**config.mk**
```make
export PLATFORM = asap7
export DESIGN_NAME = wb_regfile
export DESIGN_NICKNAME = d
export VERILOG_FILES = /design/src/rtl/wb_regfile.sv
export SDC_FILE = /design/constraint.sdc
export NUM_CORES = 2
export LEC_CHECK = 0
export BUFFER_PORTS_ARGS = -buffer_cell BUFx2_ASAP7_75t_R
export CAP_MARGIN = 15
export CELL_PAD_IN_SITES_DETAIL_PLACEMENT = 0
export CELL_PAD_IN_SITES_GLOBAL_PLACEMENT = 1
export CORE_ASPECT_RATIO = 0.75
export CORE_UTILIZATION = 51
export CORNER = TC
export DETAILED_ROUTE_END_ITERATION = 10
export GPL_TIMING_DRIVEN = 0
export HOLD_SLACK_MARGIN = 12.0
export PLACE_DENSITY_LB_ADDON = 0.1
export SYNTH_ARGS = -nofsm -noshare
export SYNTH_HDL_FRONTEND = slang
export SYNTH_SLANG_ARGS = --single-unit
```
**constraint.sdc**
```tcl
# times in ps, capacitances in fF
create_clock -name clk -period 450 [get_ports clk]
set_input_delay 45 -clock clk [delete_from_list [all_inputs] [get_ports clk]]
set_output_delay 45 -clock clk [all_outputs]
set_load 2 [all_outputs]
```
**src/rtl/wb_regfile.sv**
```systemverilog
// Write-back stage and architectural register bank: selects load data or ALU result,
// commits it to a 32-entry register file, and serves two ID-stage read ports.
module wb_regfile #(
  parameter int DATA_W   = 32,
  parameter int ADDR_W   = 5,
  parameter int NUM_REGS = 32,
  parameter bit BYPASS   = 1'b1
) (
  input  logic              clk,
  input  logic              rst_n,
  input  logic              MemWB_RegWrite_in,
  input  logic              MemWB_MemToReg_in,
  input  logic [DATA_W-1:0] ReadData_in,
  input  logic [DATA_W-1:0] AluResult_in,
  input  logic [ADDR_W-1:0] WriteReg_in,
  input  logic [ADDR_W-1:0] ReadReg1_in,
  input  logic [ADDR_W-1:0] ReadReg2_in,
  output logic [DATA_W-1:0] ReadData1_out,
  output logic [DATA_W-1:0] ReadData2_out,
  output logic [DATA_W-1:0] WbData_out,
  output logic [ADDR_W-1:0] WbWriteReg_out,
  output logic              WbValid_out,
  output logic [31:0]       WbCount_out
);

  logic [DATA_W-1:0] r_regs [NUM_REGS];
  logic [31:0]       r_wbCount;
  logic [DATA_W-1:0] w_wbData;
  logic              w_wbValid;

  // rst_n gates the commit so a write pending while reset is asserted is dropped
  assign w_wbData  = MemWB_MemToReg_in ? ReadData_in : AluResult_in;
  assign w_wbValid = MemWB_RegWrite_in & (WriteReg_in != '0) & rst_n;

  always_ff @(posedge clk or negedge rst_n) begin
    if (!rst_n) begin
      for (int i = 0; i < NUM_REGS; i++) begin
        r_regs[i] <= '0;
      end
      r_wbCount <= '0;
    end else if (w_wbValid) begin
      r_regs[WriteReg_in] <= w_wbData;
      r_wbCount           <= r_wbCount + 32'd1;
    end
  end

  always_comb begin
    ReadData1_out = r_regs[ReadReg1_in];
    if (ReadReg1_in == '0) begin
      ReadData1_out = '0;
    end else if (BYPASS && w_wbValid && (ReadReg1_in == WriteReg_in)) begin
      ReadData1_out = w_wbData;
    end
  end

  always_comb begin
    ReadData2_out = r_regs[ReadReg2_in];
    if (ReadReg2_in == '0) begin
      ReadData2_out = '0;
    end else if (BYPASS && w_wbValid && (ReadReg2_in == WriteReg_in)) begin
      ReadData2_out = w_wbData;
    end
  end

  assign WbData_out     = w_wbData;
  assign WbWriteReg_out = WriteReg_in;
  assign WbValid_out    = w_wbValid;
  assign WbCount_out    = r_wbCount;

endmodule

```
==> impl_metrics.tcl <==
set metrics [dict create \
    status "finished, violations left" \
    violations "negative setup slack" \
    path_max_fanout 10 \
    gr-total-overflow 0 \
    syn_inst 7159 \
    clk_pin_slew_ps 21 \
    grt_pass1_wl_um 60000 \
    min_period_ps 471 \
    ys.warnings.count 1 \
    final_cell_mix "NAND2x1 (1402), OA21x2 (1194), DFFASRHQNx1 (1024), TIEHIx1 (1024), OA211x2 (800)" \
    hold_end "r_regs[20]" \
    rr_endpoint "WbCount_out[31]" \
    startpoint_type "input port" \
    totalWireLength_um 47000 \
    drt-m2-wl_um 12300 \
    vias 92600 \
    slew_viol_final 0 \
    crit_type "in -> out" \
    utilization 0.578 \
    die_area_mm2 0.00205 \
    avgSynthCellArea_um2 0.133 \
    grt_pass1_vias 70900 \
    r2r-start "WbCount_out[4]" \
    setup_viol 85 \
    core_area_mm2 0.00186 \
    skew_ps 7.80 \
    hpwl_um 35800 \
    worstHoldStart "AluResult_in[20]" \
    cts_buffer_depth 3 \
    fin_cells 8945 \
    fin_nets 8638 \
    p_per_area_mw_per_mm2 7970 \
    hp-class "in -> reg" \
    hold_viol_final 0 \
    first_pass_iters 8 \
    cp_data_required_time_ps 405 \
    yosys-top-cells-area "DFFASRHQNx1 (41%), NAND2x1 (13%), OA21x2 (13%)" \
    initial_core_util 0.513 \
    post-route-drc-count 0 \
    initialDrtViolationCount 3277 \
    dp.cells 8747 \
    yosysTopAreaCellShare 0.407 \
    slew_headroom 0.113 \
    min_path_cells 3 \
    route.m4.wl_um 11600 \
    drive_gt1_frac 0.425 \
    ys_types 26 \
    rsz0062_at_grt "yes" \
    ios 217 \
    setup_ws_ps -21.4 \
    rrSetupSlack_ps 59 \
    fp.dieW_um 52.0 \
    final_common_cell "NAND2x1" \
    maxCapViolCount 0 \
    synth_top_area_cell "DFFASRHQNx1" \
    root_buffer "BUFx16f" \
    critPathCaptureType "output port" \
    synth-async-reset-ratio 1.00 \
    antenna_left 0 \
    syn_to_final_growth_pct 12.7 \
    place_congestion 0.800 \
    grt_max_degree 90 \
    synth_ff_type "DFFASRHQNx1" \
    fmaxAchievable_mhz 2120 \
    routed-wl-m3_um 19300 \
    cts_inserted_buffers 55 \
    grtUsageTotal 0.262 \
    h-tree-depth 2 \
    cts_tree "built" \
    worstPathArrival_ps 426 \
    cts.sinks 1024 \
    tightest_slew_ps 284 \
    fin_crit_sh 1.05 \
    die_h_um 39.5 \
    p_leak_nw 843 \
    clk_latency_ps 104 \
    syn_area_um2 954 \
    ff2ff_path_depth 6 \
    vias_per_cell 10.4 \
    yosysSeqAreaShare 0.407 \
    ys_ff_latch 1024 \
    diodes 0 \
    vdd_drop_max_uv 4420 \
    io_buffers 206 \
    rows 138 \
    wl_per_cell_um 5.26 \
]
[sequential cells by signal (all words and copies together) (netlist names)]
signal	flops
WbCount_out	32
r_regs	992
[worst max path at each step]
stage | depth (start not counted) | end | slack, ps | startpoint
3_5_place_dp | 10 | ReadData1_out[31] | -97 | ReadReg1_in[0]
4_1_cts | 7 | ReadData2_out[12] | -25 | r_regs[396]
3_3_place_gp | 8 | r_regs[242] | -2315 | rst_n
5_1_grt | 7 | ReadData1_out[9] | -18 | r_regs[393]
2_1_floorplan | 6 | WbCount_out[31] | 82 | WbCount_out[4]
6_report | 10 | ReadData2_out[12] | -21 | ReadReg2_in[0]
[per-layer routing]
layer | share of wire | GRT usage
M6 | 0.015 | 0.0192
M4 | 0.25 | 0.218
M7 | 0.00017 | 0
M5 | 0.066 | 0.0974
M2 | 0.26 | 0.529
M3 | 0.41 | 0.457
[critical path, stage by stage]
cell,delay [ps]
BUFx2,22
BUFx4f,31
BUFx6f,33
BUFx4f,36
BUFx2,41
OA211x2,39
OR4x2,60
AO32x1,45
AO21x1,33
BUFx3,25
[final cells by class]
cell class                      count  area (um2)
Sequential cell                  1024         388
Buffer                            759        60.5
Inverter                          410        18.0
Tap cell                          346        10.1
Clock inverter                     23        2.32
Fill cell                       10400         784
Multi-Input combinational cell   4965         494
Timing Repair Buffer              316        30.8
Tie cell                         1024        44.8
Clock buffer                       78        26.6
[cell families after synthesis]
kind of cell,synth area share
AOI/OAI and AO/OA,0.309
xor gates and xnor gates,0.00625
buffers and inverters,0.0768
DFF,0.407
other,0.0000458
and+or+nand+nor,0.202
[cell usage after synthesis (all sizes together), types with 24 or more instances]
cell type,n
AND2,211
AND3,86
AO21,569
AO32,55
AOI211,72
BUF,759
DFFASRHQN,1024
INV,410
NAND2,1402
NOR2,24
OA21,1194
OA211,800
OAI21,26
OAI22,34
OR2,183
OR3,24
OR4,212
XNOR2,37
[metrics by stage]
step                worst slack [ps]   TNS, ps  hold slack (ps)  cell area [um2]  total power [mW]
floorplan                       82.3         0             23.8              999              5.34
global placement               -2315  -3984800             61.3             1020              6.12
detailed placement             -96.7    -21808             54.7             1030              6.03
CTS                            -25.3      -402             14.4             1070              8.40
global route                   -17.9      -228             25.1             1080              8.64
finish                         -21.4      -841             28.1             1080              8.57
[report_power, final]
| part | total [mW] | internal, mW | switching [mW] | leakage (nW) |
|---|---|---|---|---|
| clock network | 2.38 | 1.33 | 1.05 | 44.9 |
| registers | 3.39 | 2.97 | 0.421 | 196 |
| logic | 2.80 | 1.36 | 1.44 | 603 |
| total | 8.57 | 5.66 | 2.91 | 843 |
[timing repair]
action                                  CTS  global route
cloned                                    0             4
hold buffers                             10             0
pin swaps                               146            53
gates resized for setup                 260           129
endpoints found under the setup margin   64            64
hold endpoints to repair                187             0
setup buffers                            70            13
Power figures use the tool's default switching activity.
